$ cat src/rtl/wb_writeback_stage.sv
// wb_writeback_stage: MEM/WB register and GPR write-port driver with a 1-entry mul/div buffer
module wb_writeback_stage #(
  parameter int MD_MAX_WAIT = 4
) (
  input  logic        clk,
  input  logic        rst_n,
  input  logic        stall,
  input  logic        flush,
  input  logic        mem_regwrite,
  input  logic [1:0]  mem_wb_sel,
  input  logic [4:0]  mem_rd,
  input  logic [31:0] mem_alu,
  input  logic [31:0] mem_rdata,
  input  logic [2:0]  mem_ldtype,
  input  logic [1:0]  mem_addr_lo,
  input  logic [31:0] mem_pc,
  input  logic        md_valid,
  input  logic [4:0]  md_rd,
  input  logic [31:0] md_data,
  output logic        md_ready,
  output logic        stall_req,
  output logic        misalign,
  output logic        WE,
  output logic [4:0]  WeSel,
  output logic [31:0] WData
);
  localparam int WW = $clog2(MD_MAX_WAIT + 1);
  typedef enum logic [1:0] {SEL_ALU = 2'b00, SEL_LOAD = 2'b01, SEL_LINK = 2'b10, SEL_NONE = 2'b11} wb_sel_e;
  typedef enum logic [2:0] {LD_W = 3'b000, LD_B = 3'b001, LD_BU = 3'b010, LD_H = 3'b011, LD_HU = 3'b100} ld_e;
  logic          fresh_q, regwrite_q;
  wb_sel_e       sel_q;
  logic [4:0]    rd_q;
  logic [31:0]   alu_q, rdata_q, pc_q;
  logic [2:0]    ldtype_q;
  logic [1:0]    lo_q;
  logic          buf_full_q, buf_full_d;
  logic [4:0]    buf_rd_q, buf_rd_d;
  logic [31:0]   buf_data_q, buf_data_d;
  logic [WW-1:0] wait_q, wait_d;
  logic          we_q, we_d, mis_q, mis_d;
  logic [4:0]    wesel_q, wesel_d;
  logic [31:0]   wdata_q, wdata_d;
  logic [7:0]    ld_byte;
  logic [15:0]   ld_half;
  logic [31:0]   ld_data, wr_data;
  logic          is_byte, is_half, misaligned, pipe_act, pipe_we, discard, drain, accept;
  // fresh_q marks a newly captured instruction so a held one never writes twice
  always_ff @(posedge clk or negedge rst_n)
    if (!rst_n) begin
      fresh_q    <= 1'b0;
      regwrite_q <= 1'b0;
      sel_q      <= SEL_ALU;
      rd_q       <= '0;
      alu_q      <= '0;
      rdata_q    <= '0;
      ldtype_q   <= '0;
      lo_q       <= '0;
      pc_q       <= '0;
    end else if (flush) begin
      fresh_q    <= 1'b0;
      regwrite_q <= 1'b0;
    end else if (!stall) begin
      fresh_q    <= 1'b1;
      regwrite_q <= mem_regwrite;
      sel_q      <= wb_sel_e'(mem_wb_sel);
      rd_q       <= mem_rd;
      alu_q      <= mem_alu;
      rdata_q    <= mem_rdata;
      ldtype_q   <= mem_ldtype;
      lo_q       <= mem_addr_lo;
      pc_q       <= mem_pc;
    end else begin
      fresh_q    <= 1'b0;
    end
  // big-endian lanes: byte 0 is the most significant byte of the word
  always_comb begin
    ld_byte    = lo_q == 2'd0 ? rdata_q[31:24] : lo_q == 2'd1 ? rdata_q[23:16] :
                 lo_q == 2'd2 ? rdata_q[15:8] : rdata_q[7:0];
    ld_half    = lo_q[1] ? rdata_q[15:0] : rdata_q[31:16];
    is_byte    = ldtype_q == LD_B || ldtype_q == LD_BU;
    is_half    = ldtype_q == LD_H || ldtype_q == LD_HU;
    misaligned = is_half ? lo_q[0] : !is_byte && lo_q != 2'd0;
    ld_data    = ldtype_q == LD_B  ? {{24{ld_byte[7]}}, ld_byte} :
                 ldtype_q == LD_BU ? {24'd0, ld_byte} :
                 ldtype_q == LD_H  ? {{16{ld_half[15]}}, ld_half} :
                 ldtype_q == LD_HU ? {16'd0, ld_half} : rdata_q;
    wr_data    = sel_q == SEL_LINK ? pc_q + 32'd8 : sel_q == SEL_LOAD ? ld_data : alu_q;
  end
  // pipeline writes win; the buffer drains only in slots the pipeline leaves empty
  always_comb begin
    pipe_act   = fresh_q && regwrite_q && sel_q != SEL_NONE;
    mis_d      = pipe_act && sel_q == SEL_LOAD && misaligned;
    pipe_we    = pipe_act && !mis_d && rd_q != 5'd0;
    discard    = pipe_we && buf_full_q && buf_rd_q == rd_q;
    drain      = !pipe_we && buf_full_q;
    accept     = md_valid && !buf_full_q;
    we_d       = pipe_we || (drain && buf_rd_q != 5'd0);
    wesel_d    = pipe_we ? rd_q : drain ? buf_rd_q : 5'd0;
    wdata_d    = pipe_we ? wr_data : drain ? buf_data_q : 32'd0;
    buf_full_d = buf_full_q ? !(drain || discard) : accept;
    buf_rd_d   = accept ? md_rd : buf_rd_q;
    buf_data_d = accept ? md_data : buf_data_q;
    wait_d     = !(buf_full_q && pipe_we && !discard) ? '0 :
                 wait_q == WW'(MD_MAX_WAIT) ? wait_q : wait_q + WW'(1);
  end
  always_ff @(posedge clk or negedge rst_n)
    if (!rst_n) begin
      buf_full_q <= 1'b0;
      buf_rd_q   <= '0;
      buf_data_q <= '0;
      wait_q     <= '0;
      we_q       <= 1'b0;
      mis_q      <= 1'b0;
      wesel_q    <= '0;
      wdata_q    <= '0;
    end else begin
      buf_full_q <= buf_full_d;
      buf_rd_q   <= buf_rd_d;
      buf_data_q <= buf_data_d;
      wait_q     <= wait_d;
      we_q       <= we_d;
      mis_q      <= mis_d;
      wesel_q    <= wesel_d;
      wdata_q    <= wdata_d;
    end
  assign md_ready  = !buf_full_q;
  assign stall_req = wait_q >= WW'(MD_MAX_WAIT);
  assign misalign  = mis_q;
  assign WE        = we_q;
  assign WeSel     = wesel_q;
  assign WData     = wdata_q;
endmodule

$ cat config.mk
export PLATFORM = asap7
export DESIGN_NAME = wb_writeback_stage
export DESIGN_NICKNAME = d
export VERILOG_FILES = /design/src/rtl/wb_writeback_stage.sv
export SDC_FILE = /design/constraint.sdc
export NUM_CORES = 1
export LEC_CHECK = 0
export BUFFER_PORTS_ARGS = -buffer_cell BUFx2_ASAP7_75t_R
export CAP_MARGIN = 20
export CORE_AREA = 1.2 1.2 27.1 24.7
export CORNER = WC
export DETAILED_ROUTE_END_ITERATION = 10
export DIE_AREA = 0 0 28.3 25.9
export GPL_TIMING_DRIVEN = 1
export PLACE_DENSITY = 0.44
export SYNTH_ARGS = -nofsm -noshare
export SYNTH_HDL_FRONTEND = slang
export SYNTH_SLANG_ARGS = --single-unit
export TNS_END_PERCENT = 100
$ cat constraint.sdc
# times in ps, capacitances in fF
create_clock -name clk -period 1620 [get_ports clk]
set_input_delay 324 -clock clk [delete_from_list [all_inputs] [get_ports clk]]
set_output_delay 324 -clock clk [all_outputs]
set_load 3 [all_outputs]
After elaboration in Yosys (flattened, before gate mapping)
Index checks and enable logic that the tools add are counted.

word-level totals
  bits in registers = 190
  logic and storage cells = 85

operators by class
  $add $sub $neg = 2
  magnitude comparators = 1
  eq/ne operators = 13
  mux-type cells = 22
  bitwise gates (word level) = 2
  reduce and logical (&&, ||, !) cells = 28

operators by type and width
  operator               count
  $mux 32                8
  $add 32x4->32 const B  1
  $mux 8                 3
  $mux 16                1
  $logic_and 1x1->1      13
  $mux 5                 2
  $reduce_bool 5->1      2
  $eq 3x2->1 const B     2
  $eq 3x3->1 const B     2
  $logic_not 1->1        6
  $mux 1                 6
  $mux 3                 2
  $eq 5x5->1             1
  $eq 2x1->1 const B     2
  $eq 2x2->1 const B     2
  $logic_or 1x1->1       4
  $ne 2x2->1 const B     2
  $add 3x1->3 const B    1
  $eq 3x1->1 const B     1
  $ge 3x3->1 const B     1
  $logic_not 2->1        1
  $ne 2x1->1 const B     1
  $not 1->1              2
  $reduce_and 2->1       1
  $reduce_bool 2->1      1

Depth between registers and ports, before layout
Gate-level depths: netlist (run 1).

  word-level depth = 14
  mapped depth = 9
  mapped depth without buffers = 6

Worst setup path after synthesis (run 1)
OpenSTA, ideal clock, no wires.

  path type = input to register
  start = input port flush
  end = register pc_q[22]
  library setup time = 12.0 ps
  arrival = 572.6 ps
  path slack = 1,035.5 ps
  stages = 6
  path buffers = 2
  cells stage by stage = OR2x2 INVx1 BUFx2 BUFx2 NOR2x1 AO21x1

on the way
  word-level cells in the longest chain between the ends = 2

ends and longest elaborated chain
  item                               line  source
  from (decl)                        8     input logic flush,
  $not 1->1 (no source line)         -
  $reduce_and 2->1 (no source line)  -
  to (signal assigned)               71    pc_q <= mem_pc;
  to (decl)                          33    logic [31:0] alu_q, rdata_q, pc_q;

Every way passes these cells.
A chain may end at the register's enable or synchronous reset.

Worst setup path in the final report (run 1)
  start = input port flush
  end = register rdata_q[29]

on the way
  word-level cells in the longest chain between the ends = 2

ends and longest elaborated chain
  item                               line  source
  $not 1->1 (no source line)         -
  $reduce_and 2->1 (no source line)  -
  to (signal assigned)               68    rdata_q <= mem_rdata;
  to (decl)                          33

Every way passes these cells.

==> results_dict.tcl, run 1 <==
set metrics [dict create \
    status "finished, final reports clean" \
    grt_pass1_wl_mm 6.371 \
    cts.sinks 190 \
    slew_viol_final 0 \
    critPathBufInv 3 \
    postRouteAntennaNets 0 \
    relSlewSlack 0.1871 \
    wl_m4_um 328 \
    drt_iter0_markers 300 \
    htreeDepth 4 \
    worstPathCellList "BUFx2, OR2x2, INVx4, BUFx5, AND2x2, AO21x1" \
    area_growth_syn_to_layout_pct 22.06 \
    core_um2 599.4 \
    fin_nets 1507 \
    max_freq_ghz 1.509 \
    grt_max_degree 70 \
    cts_tree "built" \
    via_count 10750 \
    clk_latency_ps 121 \
    worst_pin_slew_ps 260.1 \
    die_area_um2 733.0 \
    syn_avg_cell_area_um2 0.1471 \
    cp_max_fo 69 \
    end_kind "register" \
    routed_wl_mm 4.443 \
    timing.final.hold_violations 0 \
    syn_area_um2 149.3 \
    postCtsHoldBufs 0 \
    fin_worst_skew_ps 9.512 \
    io_pins 192 \
    initial_core_util 0.2491 \
    ys_seq_area_frac 0.4823 \
    synth-seq-cells 190 \
    drive_gt1_frac 0.3061 \
    yosysWarningCount 1 \
    rsz0062_at_grt "no" \
    clock_path_buffers 2 \
    cts_setup_buffers 0 \
    routed-wl-m3_mm 2.027 \
    crit_family "buffers and inverters" \
    cts_resized 0 \
    cts_buffers 17 \
    ir_drop_mv 0.8136 \
    gr-usage-all-layers 0.07310 \
    synth_cell_type_count 37 \
    fin_setup_tns_ps 0 \
    startpoint_type "input port" \
    cts_root_buf "BUFx8" \
    grt_pass1_vias 9814 \
    portBuffers 191 \
    hold_path_startpoint "buf_data_q[3]" \
    max_cap_viol_count 0 \
    vias_per_cell 6.780 \
    power.leakage_nw 1662 \
    clkTransAtPathRegs_ps 23 \
    r2r-start "ldtype_q[1]" \
    route.detailed.drc 0 \
    hp-class "register to register" \
    synth-async-reset-ratio 1.000 \
    layout_min_cycle_time_ps 662.7 \
    finalCritPeriodShare 0.4091 \
    die_w_um 28.30 \
    criticalPathCategory "input port to register" \
    first_pass_iters 4 \
    die_h_um 25.90 \
    antennaDiodeCount 0 \
    hpwl_mm 3.356 \
    critPathLaunch "flush" \
    cp.required_ps 1697 \
    place_congestion 0.5427 \
    setup_violations 0 \
    synth_flop_cell "DFFASRHQNx1" \
    wl_m2_mm 1.917 \
    fin_util 0.3041 \
    cp_slowest_stage_delay_ps 112 \
    power_density_nw_per_um2 1721 \
    slowest_stage "BUFx5" \
    arrival_ps 740 \
    overflow 0 \
    wl_per_cell_um 2.803 \
    rows 86 \
    syn_inst 1015 \
]
==> metrics by stage <==
step / cells / area, µm² / setup WS, ps / hold slack [ps] / power (mW)
after floorplan: 1204 / 157.6 / 1035 / 83.13 / 0.1788
after global routing: 1585 / 182.3 / 929.8 / 84.63 / 0.3260
after detailed placement: 1553 / 173.9 / 852.2 / 86.41 / 0.2011
final: 1585 / 182.3 / 957.3 / 82.89 / 0.3137
after global placement: 1553 / 173.9 / 859.1 / 85.53 / 0.2009
after CTS: 1585 / 182.3 / 956.6 / 82.61 / 0.3173
==> cells in the final DEF, fill, tap and decap left out, types with 3 or more instances in the layout <==
cell and count:
BUFx2 198, DFFASRHQNx1 190, TIEHIx1 190, AO21x1 171
NOR2x1 128, INVx1 77, AND2x2 57, OA21x2 41
NAND2x1 32, OR3x1 29, OAI21x1 28, OA211x2 25
AOI21x1 21, AND3x1 19, AO221x1 19, BUFx16f 16
OR2x2 14, XOR2x2 14, OR4x1 9, OAI22x1 9
MAJx2 9, OA31x2 8, OR5x1 6, OA222x2 6
BUFx5 5, AOI22x1 4, XNOR2x1 4, XNOR2x2 4
AO32x1 4, INVx5 4, AOI211x1 3
==> cell type report <==
cell class	instances	area, µm²
Tie cell	190	8.311
Fill cell	2953	417.1
Clock buffer	18	5.511
Multi-Input combinational cell	674	68.54
Timing Repair Buffer	205	15.28
Sequential cell	190	72.03
Clock inverter	14	2.843
Inverter	78	3.455
Tap cell	216	6.299
==> cell families (layout without fill, tap and decap cells) <==
logic type | Yosys count | count (layout) | share of synthesized area
AOI/OAI and AO/OA | 345 | 345 | 0.2499
xor gates and xnor gates | 22 | 22 | 0.02402
adders and majority gates | 9 | 9 | 0.007909
buffers and inverters | 150 | 315 | 0.05839
DFF | 190 | 190 | 0.4823
other | 1 | 190 | 0.0002929
and+or+nand+nor | 298 | 298 | 0.1772
==> per-layer routing <==
layer  vias to the layer above  GRT usage  part of all wire
M7                           -          0                 0
M6                           0          0                 0
M5                           2    0.02315             0.038
M4                         137    0.02718             0.074
M3                         498     0.1347              0.46
M2                        6149     0.1752              0.43
M1                        3960          -                 -
==> worst register-to-register path, delay by kind of cell (launching register included) <==
kind / cells / stage delay, ps
buf+inv: 1 / 73
flops: 1 / 134
simple gates: 3 / 302
xor+xnor: 1 / 79
compound gates: 2 / 59
==> cell usage after synthesis, types with 21 or more instances <==
library cell,instances,area share
AO21x1,171,0.10
NOR2x1,128,0.075
INVx1,78,0.023
BUFx2,70,0.034
OR3x1,29,0.017
DFFASRHQNx1,190,0.48
AOI21x1,21,0.016
AND2x2,57,0.033
OA21x2,41,0.028
NAND2x1,32,0.019
OAI21x1,28,0.022
OA211x2,25,0.020
==> power by group <==
part / internal [mW] / leakage [nW] / switching, mW
Sequential: 0.101 / 430 / 0.0142
Combinational: 0.0401 / 1080 / 0.0422
Clock: 0.0629 / 151 / 0.0519
==> registers in the layout, indices dropped and copies added, names as in the netlist <==
register,flops
wait_q,3
lo_q,2
buf_rd_q,5
misalign,1
rd_q,5
buf_data_q,32
alu_q,32
rdata_q,32
WeSel,5
regwrite_q,1
WData,32
buf_full_q,1
fresh_q,1
WE,1
pc_q,32
ldtype_q,3
sel_q,2
==> path summary, 6_finish.rpt <==
kind,end,slack [ps],depth (start not counted)
worst min-delay path,WData[3],83,1
max in group asynchronous,WData[17],1047,3
min in group asynchronous,alu_q[0],208,1
worst max register to register,WeSel[1],959,7
worst min register to register,WData[3],83,1
worst max-delay path,rdata_q[29],957,6
No activity file was read; power rests on OpenSTA's default activity.
==> run 2: changes to the inputs <==
Clock period 1620 ps to 632 ps, I/O delays scaled along.
==> run 2 against run 1 <==
Net effect: die area did not move; worst hold slack got worse by 67 ps; flip-flop and latch count did not move; cell area rose by 0.66%; count of clock-buffer cells in the layout rose by 2; register-to-register slack got worse by 920 ps; utilization rose by 0.20 points.
==> results_dict.tcl, run 2 (synthesis results as in run 1) <==
set metrics [dict create \
    status "finished, final reports clean" \
    grt_pass1_wl_mm 6.484 \
    intPower_uw 530.5 \
    pre_cts_ws_ps 56.09 \
    fin_util 0.3061 \
    hp-class "input port to register" \
    mostFrequentLayoutCell "BUFx2" \
    power_density_nw_per_um2 4402 \
    fin_setup_tns_ps 0 \
    end_kind "register" \
    rows 86 \
    overflow 0 \
    htreeDepth 4 \
    clock_path_buffers 2 \
    finalCritPeriodShare 0.9323 \
    io_pins 192 \
    via_count 10990 \
    p_sw_uw 275.4 \
    cp.required_ps 710 \
    cts.sinks 190 \
    max_cap_viol_count 0 \
    fin_nets 1524 \
    place_congestion 0.5602 \
    cts_buffers 17 \
    final_cell_mix "BUFx2, DFFASRHQNx1, TIEHIx1" \
    core_um2 599.4 \
    arrival_ps 668 \
    die_area_um2 733.0 \
    postCtsHoldBufs 0 \
    cts_resized 0 \
    clkTransAtPathRegs_ps 21 \
    cts_root_buf "BUFx8" \
    max_freq_ghz 1.697 \
    first_pass_iters 4 \
    worst_pin_slew_ps 251.5 \
    layout_min_cycle_time_ps 589.2 \
    initial_core_util 0.2491 \
    fill_cells 2928 \
    portBuffers 191 \
    finalPower_uw 807.6 \
    clkPwrFrac 0.366 \
    route.detailed.drc 0 \
    relSlewSlack 0.2140 \
    ir_drop_mv 1.980 \
    vias_per_cell 6.857 \
    criticalPathCategory "register to register" \
    gr-usage-all-layers 0.07452 \
    grt_pass1_vias 10110 \
    routed_wl_mm 4.515 \
    startpoint_type "register" \
    hpwl_mm 3.451 \
    drive_gt1_frac 0.3146 \
    cts_setup_buffers 0 \
    fin_worst_skew_ps 14.22 \
    drt_iter0_markers 369 \
    die_h_um 25.90 \
    postRouteAntennaNets 0 \
    slew_viol_final 0 \
    antennaDiodeCount 0 \
    rsz0062_at_grt "no" \
    area_growth_syn_to_layout_pct 22.86 \
    power.leakage_nw 1697 \
    cp_max_fo 49 \
    cts_tree "built" \
    p_comb_frac 0.269 \
    p_sw_frac 0.3410 \
    grt_max_degree 80 \
    clk_latency_ps 125 \
    timing.final.hold_violations 0 \
    p_seq_frac 0.365 \
    wl_per_cell_um 2.818 \
    die_w_um 28.30 \
    fin_ws_ps 42.76 \
    setup_violations 0 \
]
==> run 2: changes by cell type in the layout (fill, tap and decap cells not counted) <==
| cell | before | now |
|---|---|---|
| INVx5 | 4 | 3 |
| BUFx3 | 1 | 4 |
| INVx4 | 1 | 4 |
| BUFx6f | 0 | 8 |
| INVx8 | 1 | 3 |
| BUFx8 | 2 | 3 |
| BUFx2 | 198 | 208 |
| BUFx10 | 1 | 2 |
| INVx6 | 2 | 0 |
| BUFx5 | 5 | 1 |
| INVx3 | 1 | 0 |
| CKINVDCx10 | 1 | 0 |
| CKINVDCx8 | 2 | 1 |
| CKINVDCx6p67 | 1 | 0 |
==> run 2: routing by layer <==
metal,up-vias,track usage,wire length [µm]
M1,3994,-,-
M2,6287,0.1780,1931
M3,548,0.1384,2061
M4,152,0.02535,326
M5,4,0.02521,196
M6,0,0,0
M7,-,0,0
==> run 2: stage by stage <==
step,std cells,hold slack (ps),instance area [µm²]
floorplan,1204,83.13,157.6
global placement,1570,86.09,175.6
detailed placement,1570,87.13,175.6
CTS,1602,8.495,183.5
global route,1602,7.555,183.5
finish,1602,16.37,183.5
==> run 2: layout make-up <==
type | instances | area [µm²] | share of cell area
Tap cell | 216 | 6.299 | 0.03433
Clock inverter | 12 | 1.968 | 0.01073
Timing Repair Buffer | 222 | 16.97 | 0.09251
Multi-Input combinational cell | 674 | 68.54 | 0.3736
Inverter | 78 | 3.455 | 0.01883
Sequential cell | 190 | 72.03 | 0.3926
Clock buffer | 20 | 5.890 | 0.03211
Tie cell | 190 | 8.311 | 0.04530
==> run 2: power groups by stage <==
| stage | registers (mW) | clock network [mW] | logic [mW] |
|---|---|---|---|
| final | 0.294 | 0.296 | 0.217 |
| after floorplan | 0.289 | 0 | 0.167 |
| after global routing | 0.297 | 0.312 | 0.229 |
| after CTS | 0.295 | 0.302 | 0.218 |
| after detailed placement | 0.299 | 0 | 0.217 |
| after global placement | 0.299 | 0 | 0.217 |
==> run 2: worst max-delay path, stage by stage, from the launching register on <==
cell	delay (ps)
DFFASRHQNx1	132
AND2x2	57
AND2x2	63
OA31x2	57
OAI21x1	24
BUFx6f	68
NAND2x1	89
OAI22x1	37
==> run 2: path summary, 6_finish.rpt <==
kind                                  end  cells after the start  slack (ps)          start
setup / recovery                 WeSel[2]                      7          43    ldtype_q[1]
hold / removal                 regwrite_q                      2          16          flush
setup reg to reg                 WeSel[2]                      7          43    ldtype_q[1]
hold reg to reg                  WData[3]                      1          81  buf_data_q[3]
max in group asynchronous  buf_data_q[12]                      2         402          rst_n
min in group asynchronous         pc_q[2]                      1          20          rst_n
==> run 3: changes to the inputs <==
Settings changed: CORE_AREA 1.2 1.2 27.1 24.7 to 1.2 1.2 18.3 16.8, DIE_AREA 0 0 28.3 25.9 to 0 0 19.5 18, PLACE_DENSITY 0.44 to 0.83.
==> run 3 against run 2 <==
Net effect: critical endpoint is now WData[29]; cell area shrank 2.9%; non-clock buffer count fell by 3; critical path depth stayed put; clock power shrank 26%; count of clock-buffer cells in the layout is 2 lower; final cell count down 6.6%; sequential power hardly changed; sequential share of layout area up 1.2 points; utilization grew 37 points; die area is 52% lower; global-route usage grew 4.3 points; routed wire length shrank 24%.
==> results_dict.tcl, run 3 (synthesis results as in run 1) <==
set metrics [dict create \
    initial_core_util 0.5704 \
    htreeDepth 4 \
    worstRegToRegCells 7 \
    wl_m2_mm 1.200 \
    io_pins 192 \
    stdcell_area_um2 178.2 \
    relSlewSlack 0.2747 \
    power.leakage_nw 1636 \
    max_cap_viol_count 0 \
    arrival_ps 684 \
    antennaDiodeCount 0 \
    max_freq_ghz 1.700 \
    route.detailed.drc 0 \
    grt_pass1_wl_mm 5.241 \
    end_kind "register" \
    rsz0062_at_grt "no" \
    worst_pin_slew_ps 232.1 \
    hp-class "input port to async pin" \
    cts_buffers 17 \
    drt_iter0_markers 446 \
    finalCritPeriodShare 0.9306 \
    cts_resized 0 \
    hold_ws_ps 5.818 \
    clk_latency_ps 131 \
    die_h_um 18 \
    gr-usage-all-layers 0.1176 \
    slew_viol_final 0 \
    place_congestion 0.6118 \
    criticalPathCategory "register to register" \
    portBuffers 191 \
    cp_max_fo 17 \
    vias_per_cell 7.401 \
    multi_input_area_um2 68.54 \
    postRouteAntennaNets 0 \
    cts_root_buf "BUFx4" \
    area_growth_syn_to_layout_pct 19.30 \
    fin_setup_tns_ps 0 \
    rows 57 \
    timing.final.hold_violations 0 \
    drive_gt1_frac 0.3126 \
    power_density_nw_per_um2 4059 \
    cts.sinks 190 \
    grt_pass1_vias 9847 \
    final_cell_mix "BUFx2, DFFASRHQNx1, TIEHIx1" \
    r2r-start "pc_q[7]" \
    cp.required_ps 728 \
    fin_worst_skew_ps 9.998 \
    first_pass_iters 5 \
    post_dp_cell_area_um2 172.2 \
    ir_drop_mv 1.773 \
    wl_m4_um 479 \
    layout_min_cycle_time_ps 588.2 \
    cts_tree "built" \
    core_um2 261.8 \
    seq_area_um2 72.03 \
    clkTransAtPathRegs_ps 29 \
    fill_cells 1332 \
    startpoint_type "register" \
    overflow 0 \
    critPathLaunch "pc_q[7]" \
    fin_nets 1521 \
    routed_wl_mm 3.442 \
    clock_path_buffers 2 \
    wl_per_cell_um 2.301 \
    postCtsHoldBufs 0 \
    mostFrequentLayoutCell "BUFx2" \
    die_w_um 19.50 \
    status "finished, final reports clean" \
    grt_max_degree 79 \
    via_count 11070 \
    routed-wl-m3_mm 1.617 \
    die_area_um2 351.0 \
    hpwl_mm 2.624 \
    setup_violations 0 \
    cts_setup_buffers 0 \
]
-- run 3: metal layers --
layer | part of all wire | up-vias | track usage
M4 | 0.14 | 144 | 0.04075
M7 | 0 | - | 0
M6 | 0 | 0 | 0
M5 | 0.042 | 0 | 0.03515
M2 | 0.35 | 5982 | 0.2832
M3 | 0.47 | 957 | 0.2225
M1 | - | 3989 | -
-- run 3: final timing paths --
path                                    end  slack (ps)
min in group clk                 regwrite_q           8
worst max-delay path              WData[29]          44
worst min register to register     WData[3]          83
worst max register to register    WData[29]          44
max in group asynchronous       ldtype_q[2]         432
worst min-delay path            buf_rd_q[1]           6
-- run 3: area by class of cell --
type                            instances  area share
Tap cell                              114     0.01866
Tie cell                              190     0.04665
Clock buffer                           18     0.01989
Multi-Input combinational cell        674      0.3847
Inverter                               78     0.01940
Timing Repair Buffer                  219     0.09305
Clock inverter                         13     0.01334
Sequential cell                       190      0.4043
-- run 3: per-stage QoR --
| stage | power [mW] | std cells | util | worst slack (ps) |
|---|---|---|---|---|
| global route | 0.7440 | 1496 | 0.6805 | 34.70 |
| detailed placement | 0.5056 | 1465 | 0.6579 | 56.54 |
| CTS | 0.7216 | 1496 | 0.6805 | 51.23 |
| finish | 0.7230 | 1496 | 0.6805 | 43.84 |
| floorplan | 0.4562 | 1204 | - | 90.51 |
| global placement | 0.5025 | 1465 | 0.6579 | 64.82 |
-- run 3: where the power goes --
group	switching, mW	total (mW)	internal, mW
Combinational	0.105	0.210	0.104
Clock	0.115	0.219	0.104
Sequential	0.0357	0.294	0.258
Total	0.256	0.723	0.465
-- run 3: critical path: stages (launching register included) --
cell and delay, ps:
DFFASRHQNx1 113, OR5x1 83, OR5x1 148, BUFx2 72, OR4x1 66, AOI21x1 25, AOI21x1 23, AOI21x1 21
